<file path="config.mk">
export PLATFORM = ihp-sg13g2
export DESIGN_NAME = seg7_scan
export DESIGN_NICKNAME = d
export VERILOG_FILES = /design/src/rtl/seg7_pkg.sv /design/src/rtl/hex_to_seg7.sv /design/src/rtl/seg7_scan.sv
export SDC_FILE = /design/constraint.sdc
export NUM_CORES = 1
export LEC_CHECK = 0
export ABC_AREA = 0
export BUFFER_PORTS_ARGS = -buffer_cell sg13g2_buf_2
export CORE_ASPECT_RATIO = 0.5
export CORE_MARGIN = 24
export CORE_UTILIZATION = 30
export CTS_CLUSTER_SIZE = 4
export DETAILED_ROUTE_END_ITERATION = 7
export PLACE_DENSITY = 0.51
export SKIP_CTS_REPAIR_TIMING = 1
export SLEW_MARGIN = 30
export SYNTH_ARGS = -nofsm -noshare
export SYNTH_HDL_FRONTEND = slang
export SYNTH_SLANG_ARGS = --single-unit
</file>
<file path="constraint.sdc">
create_clock -name clk -period 1.1 [get_ports clk]
set_input_delay 0.22 -clock clk [delete_from_list [all_inputs] [get_ports clk]]
set_output_delay 0.22 -clock clk [all_outputs]
set_load 0.02 [all_outputs]
</file>
<file path="src/rtl/seg7_pkg.sv">
// Shared constants for the seven-segment scan driver: segment encodings,
// blank/off patterns and the digit-to-anode helper.
package seg7_pkg;

   localparam logic [6:0] SEG_BLANK = 7'h7F;
   localparam logic [3:0] AN_OFF    = 4'hF;

   // Active-low {g,f,e,d,c,b,a} patterns, indexed by nibble value
   localparam logic [6:0] HEX_SEG [16] = '{
      7'h40, 7'h79, 7'h24, 7'h30,
      7'h19, 7'h12, 7'h02, 7'h78,
      7'h00, 7'h10, 7'h08, 7'h03,
      7'h46, 7'h21, 7'h06, 7'h0E
   };

   function automatic logic [3:0] anode_for(input logic [1:0] sel);
      return ~(4'b0001 << sel);
   endfunction

endpackage

</file>
<file path="src/rtl/hex_to_seg7.sv">
// Combinational hex nibble to active-low seven-segment decoder.
module hex_to_seg7
   import seg7_pkg::*;
(
   input  logic [3:0] i_nibble,
   output logic [6:0] o_seg
);

   assign o_seg = HEX_SEG[i_nibble];

endmodule

</file>
<file path="src/rtl/seg7_scan.sv">
// Four-digit multiplexed hex display driver. The input value is snapshotted
// at the start of every frame so a frame never mixes old and new digits.
module seg7_scan
   import seg7_pkg::*;
#(
   parameter int REFRESH_DIV = 100000,
   parameter bit BLANK_LZ    = 1'b0
)(
   input  logic        clk,
   input  logic        rst,
   input  logic        en,
   input  logic [15:0] value,
   input  logic [3:0]  dp_mask,
   output logic [3:0]  an,
   output logic [6:0]  seg,
   output logic        dp
);

   localparam int              CNT_W    = $clog2(REFRESH_DIV);
   localparam logic [CNT_W-1:0] CNT_LAST = CNT_W'(REFRESH_DIV - 1);

   logic [CNT_W-1:0] r_refresh_cnt;
   logic [1:0]       r_digit_sel;
   logic [15:0]      r_value_q;
   logic [3:0]       r_dp_q;
   logic [3:0]       r_an;
   logic [6:0]       r_seg;
   logic             r_dp;

   logic             w_tick;
   logic             w_frame_start;
   logic [3:0]       w_nibbles [4];
   logic [3:0]       w_nibble;
   logic [6:0]       w_dec_seg;
   logic [3:0]       w_lz_zero;
   logic             w_blank;
   logic [3:0]       w_an_next;
   logic [6:0]       w_seg_next;
   logic             w_dp_next;

   assign w_tick        = (r_refresh_cnt == CNT_LAST);
   assign w_frame_start = (r_refresh_cnt == '0) && (r_digit_sel == 2'd0);

   // w_lz_zero[i]: nibbles i..3 all zero; digit 0 is never blanked
   assign w_lz_zero[0] = 1'b0;
   genvar gi;
   generate
      for (gi = 0; gi < 4; gi++) begin : g_nib
         assign w_nibbles[gi] = r_value_q[gi*4 +: 4];
      end
      for (gi = 1; gi < 4; gi++) begin : g_lz
         assign w_lz_zero[gi] = (r_value_q[15:gi*4] == '0);
      end
   endgenerate

   assign w_nibble = w_nibbles[r_digit_sel];
   assign w_blank  = BLANK_LZ && w_lz_zero[r_digit_sel];

   hex_to_seg7 u_dec (
      .i_nibble (w_nibble),
      .o_seg    (w_dec_seg)
   );

   always_comb begin
      w_an_next  = AN_OFF;
      w_seg_next = SEG_BLANK;
      w_dp_next  = 1'b1;
      if (en && !w_blank) begin
         w_an_next  = anode_for(r_digit_sel);
         w_seg_next = w_dec_seg;
         w_dp_next  = ~r_dp_q[r_digit_sel];
      end
   end

   always_ff @(posedge clk) begin
      if (rst) begin
         r_refresh_cnt <= '0;
         r_digit_sel   <= 2'd0;
         r_value_q     <= 16'h0000;
         r_dp_q        <= 4'h0;
         r_an          <= AN_OFF;
         r_seg         <= SEG_BLANK;
         r_dp          <= 1'b1;
      end else begin
         r_refresh_cnt <= w_tick ? '0 : r_refresh_cnt + CNT_W'(1);
         if (w_tick) begin
            r_digit_sel <= r_digit_sel + 2'd1;
         end
         if (w_frame_start) begin
            r_value_q <= value;
            r_dp_q    <= dp_mask;
         end
         r_an  <= w_an_next;
         r_seg <= w_seg_next;
         r_dp  <= w_dp_next;
      end
   end

   assign an  = r_an;
   assign seg = r_seg;
   assign dp  = r_dp;

endmodule

</file>
==> results of run 1 <==
==> kinds of logic after synthesis <==
kind of cell    share of synthesized area, %
simple gates                           18.78
buf+inv                                4.190
xor+xnor                               5.802
other cells                           0.1612
mux                                    4.633
compound gates                         10.96
flops                                  55.48
==> final cells by class <==
class                           count  area share (%)
Sequential cell                    51           40.07
Timing Repair Buffer              100           17.74
Clock buffer                        9           3.392
Clock inverter                      5          0.4349
Tie cell                           51           5.915
Inverter                            7          0.7538
Multi-Input combinational cell    177           31.69
==> flip-flops by register name, indices dropped and copies added, names as in the netlist <==
register,count
r_refresh_cnt,17
seg,7
r_digit_sel,2
r_dp_q,4
r_value_q,16
dp,1
an,4
==> power by group through the flow <==
stage               Clock (mW)  Sequential, mW  Combinational (mW)
finish                    1.07            2.62               0.529
global route              1.19            2.63               0.576
CTS                       1.11            2.62               0.366
detailed placement           0            2.64               0.363
global placement             0            2.64               0.355
floorplan                    0            2.64               0.201
==> metal layers <==
metal   up-vias  GRT usage, %  share of wire (%)
Metal1     1144             -                  -
Metal2      948         9.973                 60
Metal3       18         6.041                 39
Metal4        2             0                1.1
Metal5        -             0                  0
==> per-stage QoR <==
stage | utilization (%) | worst slack, ns
4_1_cts | 40.18 | -0.06741
3_3_place_gp | 38.51 | -0.03870
2_1_floorplan | - | 0.002369
6_report | 43.55 | -0.06809
3_5_place_dp | 38.51 | -0.04862
5_1_grt | 43.55 | -0.1349
==> synth_stat cells <==
cell type and number:
nor2_1 27, or2_1 2, nor3_1 2, xor2_1 11, a22oi_1 2, o21ai_1 25
or2_2 1, xnor2_1 7, buf_8 2, nand4_1 4, nand2b_1 4, buf_1 11
tiehi 1, and4_1 1, buf_4 1, nor2b_1 2, dfrbpq_1 51, nor3_2 2
nor2_2 2, nand3_1 8, and3_1 2, a21oi_1 27, mux4_1 5, nand3b_1 1
buf_2 1, inv_1 7, nand2_1 32, mux2_1 1, nor4_1 6, and2_1 3
==> critical path: cells and delay by family (launching register included) <==
kind | cells | cell delay (ns)
AOI/OAI and AO/OA | 1 | 0.13
buffers and inverters | 3 | 0.24
DFF | 1 | 0.23
muxes | 1 | 0.27
and+or+nand+nor | 2 | 0.16
==> worst paths after layout <==
kind,endpoint,slack [ns],cells after the start
worst max register to register,seg[1],-0.07,7
worst max-delay path,seg[1],-0.07,7
worst min-delay path,r_value_q[1],0.22,3
worst min register to register,r_dp_q[3],0.30,2
==> flow_metrics.py, run 1 <==
metrics = {
    "place": {
        "dpl-instance-area_mm2": 0.005534,
        "finalWeightedCongestion": 0.5013,
        "port_buffers": 34,
        "place_hpwl_mm": 6.637,
        "dpl.cell_count": 378,
    },
    "worst_setup_path": {
        "startpoint": "r_digit_sel[0]",
        "cp_cell_sequence": "buf_8 > mux4_1 > buf_2 > inv_4 > nor2_2 > o21ai_1 > nand3_1",
        "crit_arrival_ns": 1.21,
        "critPathKind": "flop to flop",
        "timing.rr.start": "r_digit_sel[0]",
        "crit_path_end_kind": "flop",
        "max_stage_delay_ns": 0.27,
        "start_kind": "flop",
        "critPathMaxFanout": 4,
        "crit_slowest_cell": "mux4_1",
        "required_ns": 1.14,
    },
    "sta": {
        "fmax_ghz": 0.8561,
        "holdWs_ns": 0.2200,
        "setup_viol": 6,
        "drv_fanout": 0,
        "finalSetupTns_ns": -0.1405,
        "worst_slew_pin_slew_ns": 0.1853,
        "finalHoldViolCount": 0,
        "finalCriticalPeriod_ns": 1.168,
        "setup_ws_ns": -0.06809,
        "rsz0062_at_grt": "true",
        "post-route-period-util_pct": 106.2,
        "slew_headroom_pct": 92.61,
        "skew_ns": 0.002756,
        "slew_violations": 0,
    },
    "global_routing": {
        "grt_pass1_vias": 2161,
        "grt_pass1_wl_mm": 13.15,
        "grtUsageTotal_pct": 3.887,
        "grt_overflow_total": 0,
        "grt_max_degree": 9,
        "antenna_found_initial": 0,
    },
    "routing": {
        "wirelength_mm": 8.711,
        "wl_metal3_mm": 3.354,
        "vias": 2112,
        "ant_nets": 0,
        "firstDrtPassIters": 4,
        "first_iter_violations": 78,
        "metal2_length_mm": 5.257,
        "routed_via_density": 5.280,
        "routedWlPerCell_um": 21.78,
        "drc": 0,
        "wl_metal4_um": 98,
    },
    "clocking": {
        "cts_buffers": 9,
        "cts.sinks": 51,
        "cts_tree": "done",
        "path_clk_slew_ns": 0.03,
        "clk_path_buf_depth": 2,
        "ctsRootBufferMaster": "buf_8",
        "clk_latency_ns": 0.18,
        "htreeDepth": 3,
    },
    "synthesis": {
        "synth_area_per_cell_um2": 17.94,
        "syn-instance-count": 251,
        "ys_ff_latch": 51,
        "yosys_warnings": 1,
        "synthTopCellsByArea": "dfrbpq_1, a21oi_1, nand2_1",
        "yosysTopAreaCell": "dfrbpq_1",
        "syn_area_mm2": 0.004503,
        "synth_top_area_share_pct": 55.48,
        "synth_cell_types": 30,
        "seq_area_frac_synth_pct": 55.48,
    },
    "power": {
        "p_sw_share_pct": 17.47,
        "seq_power_share_pct": 62.1,
        "total_power_mw": 4.222,
        "clkPwrFrac_pct": 25.4,
        "pwr-share-comb_pct": 12.5,
        "p_int_mw": 3.484,
        "powerDensity_mw_per_mm2": 674.7,
        "power_switching_mw": 0.7374,
        "ir_drop_v": 0.004566,
        "leakagePower_nw": 542.0,
    },
    "floorplanning": {
        "start_util_pct": 31.34,
        "io_pins": 35,
        "num_rows": 22,
        "tap_cells": 0,
        "dieArea_mm2": 0.02979,
        "core_mm2": 0.01437,
        "die-height_um": 134.6,
        "die-width_um": 221.3,
    },
    "cells_and_area": {
        "multi_input_area_mm2": 0.001983,
        "fin_nets": 420,
        "finish.instance_area_mm2": 0.006258,
        "regArea_mm2": 0.002508,
        "synthToLayoutAreaGrowth_pct": 38.96,
        "instances_no_fill": 400,
        "layout_commonest_cell": "tiehi",
        "layout_common_cells": "tiehi, buf_2, dfrbpq_1",
        "fillCellCount": 884,
        "drive_gt1_share_pct": 30.25,
        "antenna_cells": 0,
    },
    "worst_hold_path": {
        "hold_start": "value[1]",
        "hold_class": "input port to flop",
    },
    "run_status": {
        "violations": "setup timing",
        "status": "finished with violations",
    },
    "flow_run": {
        "drv_cap": 0,
    },
}
(Power assumes the default switching activity.)
==> run 2, diff against run 1 <==
--- a/config.mk
+++ b/config.mk
@@ -13,8 +13,10 @@
 export CTS_CLUSTER_SIZE = 4
 export DETAILED_ROUTE_END_ITERATION = 7
 export PLACE_DENSITY = 0.51
+export SETUP_SLACK_MARGIN = 0.05
 export SKIP_CTS_REPAIR_TIMING = 1
 export SLEW_MARGIN = 30
 export SYNTH_ARGS = -nofsm -noshare
 export SYNTH_HDL_FRONTEND = slang
+export SYNTH_HIERARCHICAL = 1
 export SYNTH_SLANG_ARGS = --single-unit
==> flow_metrics.py, run 2 <==
metrics = {
    "synthesis": {
        "syn_area_mm2": 0.004953,
        "synth-compound-area-share_pct": 2.964,
        "synthTopCellsByArea": "dfrbpq_1, mux2_1, nor2b_1",
        "synth_commonest_cells": "dfrbpq_1, nor2b_1, mux2_1",
        "synthXorXnorAreaFrac_pct": 4.103,
        "synth_area_per_cell_um2": 19.05,
        "syn-instance-count": 260,
        "seq_area_frac_synth_pct": 50.44,
        "ys_ff_latch": 51,
        "muxShareOfSynthArea_pct": 11.91,
        "yosysTopAreaCell": "dfrbpq_1",
        "synth_top_area_share_pct": 50.44,
        "synthFlopType": "dfrbpq_1",
        "synthSimpleGateAreaFrac_pct": 25.31,
        "synth_most_common_cell": "dfrbpq_1",
        "yosys_warnings": 4,
        "synth_cell_types": 32,
        "synth_comb_area_leader": "simple AND/OR/NAND/NOR gates",
    },
    "sta": {
        "skew_ns": 0.004932,
        "slew_violations": 0,
        "rsz0062_at_grt": "true",
        "worst_slew_pin_slew_ns": 0.1979,
        "holdWs_ns": 0.3016,
        "post-route-period-util_pct": 102.0,
        "drv_fanout": 0,
        "finalHoldViolCount": 0,
        "fmax_ghz": 0.8913,
        "slew_headroom_pct": 92.11,
        "setup_viol": 7,
        "finalCriticalPeriod_ns": 1.122,
        "setup_ws_ns": -0.02200,
    },
    "routing": {
        "first_iter_violations": 97,
        "routed_via_density": 5.148,
        "vias": 2157,
        "routedWlPerCell_um": 21.89,
        "wl_metal4_um": 95,
        "wirelength_mm": 9.170,
        "drc": 0,
        "firstDrtPassIters": 4,
        "wl_metal3_mm": 3.484,
        "metal2_length_mm": 5.591,
        "ant_nets": 0,
    },
    "cells_and_area": {
        "fin_nets": 437,
        "layout_common_cells": "tiehi, buf_1, buf_2",
        "fillCellCount": 989,
        "top_register": "r_refresh_cnt",
        "synthToLayoutAreaGrowth_pct": 32.97,
        "antenna_cells": 0,
        "fin_util_pct": 41.75,
        "layout_commonest_cell": "tiehi",
        "drive_gt1_share_pct": 27.92,
        "largest_reg_flops": 17,
    },
    "power": {
        "ir_drop_v": 0.008324,
        "leakagePower_nw": 610.8,
        "powerDensity_mw_per_mm2": 646.1,
    },
    "worst_setup_path": {
        "cp.depth": 7,
        "start_kind": "flop",
        "critPathMaxFanout": 3,
        "crit_family": "simple AND/OR/NAND/NOR gates",
        "startpoint": "r_refresh_cnt[1]",
        "reg2reg_to": "r_refresh_cnt[12]",
        "max_stage_delay_ns": 0.19,
        "endpoint": "r_refresh_cnt[12]",
        "cpMostUsedCell": "buf_1",
        "critPathKind": "flop to flop",
        "crit_path_end_kind": "flop",
        "cp_cell_sequence": "buf_1 > buf_1 > nand4_1 > buf_2 > nor4_1 > xnor2_1 > nor2_2",
        "timing.rr.start": "r_refresh_cnt[1]",
        "r2r_cells": 7,
        "required_ns": 1.17,
        "ff2ff_setup_slack_ns": -0.02,
        "crit_arrival_ns": 1.19,
        "path_buf_inv": 3,
        "crit_slowest_cell": "dfrbpq_2",
    },
    "clocking": {
        "cts_tree": "done",
        "clk_latency_ns": 0.18,
        "ctsRootBufferMaster": "buf_8",
        "cts.sinks": 51,
        "htreeDepth": 3,
        "cts_buffers": 9,
        "clk_path_buf_depth": 2,
        "path_clk_slew_ns": 0.03,
    },
    "flow_run": {
        "drv_cap": 0,
    },
    "place": {
        "dpl_worst_slack_ns": -0.05278,
        "port_buffers": 34,
        "finalWeightedCongestion": 0.4589,
        "place_hpwl_mm": 6.836,
    },
    "global_routing": {
        "grtUsageTotal_pct": 3.724,
        "grt_pass1_wl_mm": 13.68,
        "grt_max_degree": 9,
        "grt_overflow_total": 0,
        "grt_pass1_vias": 2214,
        "antenna_found_initial": 0,
    },
    "floorplanning": {
        "tap_cells": 0,
        "core_mm2": 0.01577,
        "dieArea_mm2": 0.03190,
        "die-width_um": 229.7,
        "die-height_um": 138.9,
        "io_pins": 35,
        "num_rows": 23,
        "start_util_pct": 31.40,
    },
    "run_status": {
        "violations": "setup timing",
        "status": "finished with violations",
    },
    "worst_hold_path": {
        "hold_class": "input port to flop",
    },
}
run 2: cell types whose count changed after synthesis, sizes merged, moves of 5 or more:
| cell | delta |
|---|---|
| mux2 | +21 |
| a21oi | -24 |
| o21ai | -18 |
| nor2 | -8 |
| nand2b | +6 |
| and4 | +5 |
| nand2 | -22 |
| nor2b | +46 |
run 2: metrics by stage:
stage          area [um^2]  total power [mW]  std cells   TNS, ns
2_1_floorplan         5342             2.966        310   -0.6738
3_3_place_gp          5877             3.078        382   -0.2034
3_5_place_dp          5877             3.086        382   -0.5222
4_1_cts               6131             4.227        398   -0.8415
5_1_grt               6586             4.415        419    -1.417
6_report              6586             4.255        419  -0.09898
run 2: worst min-delay path by stage:
stage                      from                to  cells past startpoint
4_1_cts                value[1]      r_value_q[1]                      3
3_3_place_gp   r_refresh_cnt[1]  r_refresh_cnt[1]                      2
6_report               value[1]      r_value_q[1]                      3
5_1_grt                value[2]      r_value_q[2]                      3
3_5_place_dp   r_refresh_cnt[3]  r_refresh_cnt[3]                      2
2_1_floorplan  r_refresh_cnt[0]  r_refresh_cnt[0]                      1
run 2: cell type report:
class / count / area (um^2) / area share, %
inverter: 7 / 39.92 / 0.6061
tie: 51 / 370.1 / 5.620
timing repair buffer: 107 / 1112 / 16.89
clock inverter: 5 / 27.22 / 0.4132
multi-input combinational: 187 / 2290 / 34.77
sequential: 51 / 2520 / 38.26
clock buffer: 11 / 226.8 / 3.444
run 2: cell families after synthesis:
kind of cell,count (synthesis)
and+or+nand+nor,131
DFF,51
muxes,27
buffers and inverters,21
AOI/OAI and AO/OA,15
xor gates and xnor gates,14
other,1
run 2: where the power goes:
part           total [mW]  internal [mW]  switching, mW
sequential           2.63           2.60         0.0302
clock                1.12          0.637          0.484
combinational       0.509          0.302          0.207
total                4.26           3.53          0.721
run 2: routing by layer:
| metal | vias to the layer above | global-route usage (%) | part of all wire [%] |
|---|---|---|---|
| Metal5 | - | 0 | 0 |
| Metal4 | 0 | 0 | 1.0 |
| Metal1 | 1192 | - | - |
| Metal2 | 941 | 9.565 | 61 |
| Metal3 | 24 | 5.726 | 38 |
run 2: worst min-delay path, cell delays in order:
cell and delay [ns]:
buf_2 0.05, nor2b_1 0.07, mux2_1 0.10
==> run 3, diff against run 2 <==
--- a/config.mk
+++ b/config.mk
@@ -9,10 +9,10 @@
 export BUFFER_PORTS_ARGS = -buffer_cell sg13g2_buf_2
 export CORE_ASPECT_RATIO = 0.5
 export CORE_MARGIN = 24
-export CORE_UTILIZATION = 30
+export CORE_UTILIZATION = 45
 export CTS_CLUSTER_SIZE = 4
 export DETAILED_ROUTE_END_ITERATION = 7
-export PLACE_DENSITY = 0.51
+export PLACE_DENSITY = 0.7
 export SETUP_SLACK_MARGIN = 0.05
 export SKIP_CTS_REPAIR_TIMING = 1
 export SLEW_MARGIN = 30
==> flow_metrics.py, run 3 (synthesis gave the netlist of run 2 again) <==
metrics = {
    "run_status": {
        "status": "finished with violations",
        "violations": "setup timing",
    },
    "cells_and_area": {
        "drive_gt1_share_pct": 26.67,
        "fin_nets": 423,
        "largest_reg_flops": 17,
        "layout_common_cells": "tiehi, nor2b_1, buf_2",
        "antenna_cells": 0,
        "layout_commonest_cell": "tiehi",
        "top_register": "r_refresh_cnt",
        "synthToLayoutAreaGrowth_pct": 29.78,
    },
    "place": {
        "port_buffers": 34,
        "place_hpwl_mm": 6.230,
        "finalWeightedCongestion": 0.4943,
    },
    "power": {
        "p_int_mw": 3.516,
        "powerDensity_mw_per_mm2": 657.2,
        "clkPwrFrac_pct": 26.2,
        "leakagePower_nw": 272.7,
        "pwr-share-comb_pct": 11.6,
        "ir_drop_v": 0.007898,
        "p_sw_share_pct": 16.77,
        "seq_power_share_pct": 62.2,
        "power_switching_mw": 0.7085,
        "total_power_mw": 4.225,
    },
    "floorplanning": {
        "core_mm2": 0.01009,
        "num_rows": 18,
        "die-width_um": 196.4,
        "tap_cells": 0,
        "die-height_um": 122.2,
        "dieArea_mm2": 0.02399,
        "io_pins": 35,
        "start_util_pct": 49.08,
    },
    "sta": {
        "worst_slew_pin_slew_ns": 0.2025,
        "rsz0062_at_grt": "true",
        "finalSetupTns_ns": -0.3604,
        "setup_viol": 15,
        "setup_ws_ns": -0.07315,
        "finalCriticalPeriod_ns": 1.173,
        "holdWs_ns": 0.3009,
        "skew_ns": 0.004066,
        "slew_headroom_pct": 91.92,
        "slew_violations": 0,
        "drv_fanout": 0,
        "post-route-period-util_pct": 106.7,
        "fmax_ghz": 0.8524,
        "finalHoldViolCount": 0,
    },
    "global_routing": {
        "grt_pass1_wl_mm": 12.67,
        "grt_pass1_vias": 2146,
        "antenna_found_initial": 0,
        "grt_util_metal2_pct": 11.81,
        "use_metal4_pct": 0.2134,
        "top_usage_layer": "Metal2",
        "use_metal3_pct": 7.035,
        "grt_max_degree": 9,
        "grtUsageTotal_pct": 4.589,
        "grt_overflow_total": 0,
    },
    "routing": {
        "routedWlPerCell_um": 21.50,
        "vias": 2203,
        "firstDrtPassIters": 4,
        "wirelength_mm": 8.706,
        "first_iter_violations": 136,
        "drc": 0,
        "routed_via_density": 5.440,
        "ant_nets": 0,
    },
    "clocking": {
        "cts_buffers": 9,
        "cts.sinks": 51,
        "cts_tree": "done",
        "clk_path_buf_depth": 2,
        "path_clk_slew_ns": 0.03,
        "clk_latency_ns": 0.18,
        "htreeDepth": 3,
        "ctsRootBufferMaster": "buf_8",
    },
    "worst_setup_path": {
        "crit_arrival_ns": 1.23,
        "critPathKind": "flop to flop",
        "crit_path_end_kind": "flop",
        "required_ns": 1.16,
        "start_kind": "flop",
        "critPathMaxFanout": 6,
    },
    "worst_hold_path": {
        "hold_class": "input port to flop",
    },
    "flow_run": {
        "drv_cap": 0,
    },
}
-- run 3: metal layers --
metal | wire (um) | share of wire, %
Metal2 | 4958 | 57
Metal3 | 3305 | 38
Metal4 | 410 | 4.7
Metal5 | 31 | 0.36
-- run 3: final timing paths --
kind | from | to | slack [ns] | cells past startpoint
hold / removal | value[13] | r_value_q[13] | 0.30 | 3
setup / recovery | r_digit_sel[0] | seg[1] | -0.07 | 7
setup reg to reg | r_digit_sel[0] | seg[1] | -0.07 | 7
hold reg to reg | r_refresh_cnt[16] | r_refresh_cnt[16] | 0.33 | 2
-- run 3: power groups by stage --
| stage | sequential (mW) | clock (mW) | combinational (mW) |
|---|---|---|---|
| 6_report | 2.63 | 1.11 | 0.490 |
| 5_1_grt | 2.63 | 1.21 | 0.530 |
| 4_1_cts | 2.63 | 1.13 | 0.444 |
| 3_5_place_dp | 2.65 | 0 | 0.442 |
| 3_3_place_gp | 2.65 | 0 | 0.430 |
| 2_1_floorplan | 2.65 | 0 | 0.313 |
-- run 3: layout make-up --
type                       instances  area (um^2)
clock buffer                      11        226.8
tie                               51        370.1
sequential                        51         2517
clock inverter                     5        27.22
fill                             496         3663
timing repair buffer              93        948.9
multi-input combinational        187         2299
inverter                           7        39.92
-- run 3: through the flow --
| stage | std cells | instance area, um^2 | setup slack, ns | util (%) |
|---|---|---|---|---|
| after detailed placement | 372 | 5839 | -0.05024 | 57.86 |
| after global placement | 372 | 5839 | -0.02617 | 57.86 |
| after floorplan | 310 | 5342 | -0.06853 | - |
| after global routing | 405 | 6428 | -0.1511 | 63.70 |
| after CTS | 388 | 6093 | -0.06058 | 60.37 |
| final | 405 | 6428 | -0.07315 | 63.70 |
-- run 3: worst max-delay path, cell delays in order, from the launching register on --
cell and delay [ns]:
dfrbpq_2 0.20, buf_8 0.08, mux4_1 0.28, nor2b_2 0.22, buf_1 0.12, nand2_2 0.05, nand3_1 0.04, nand2b_1 0.07
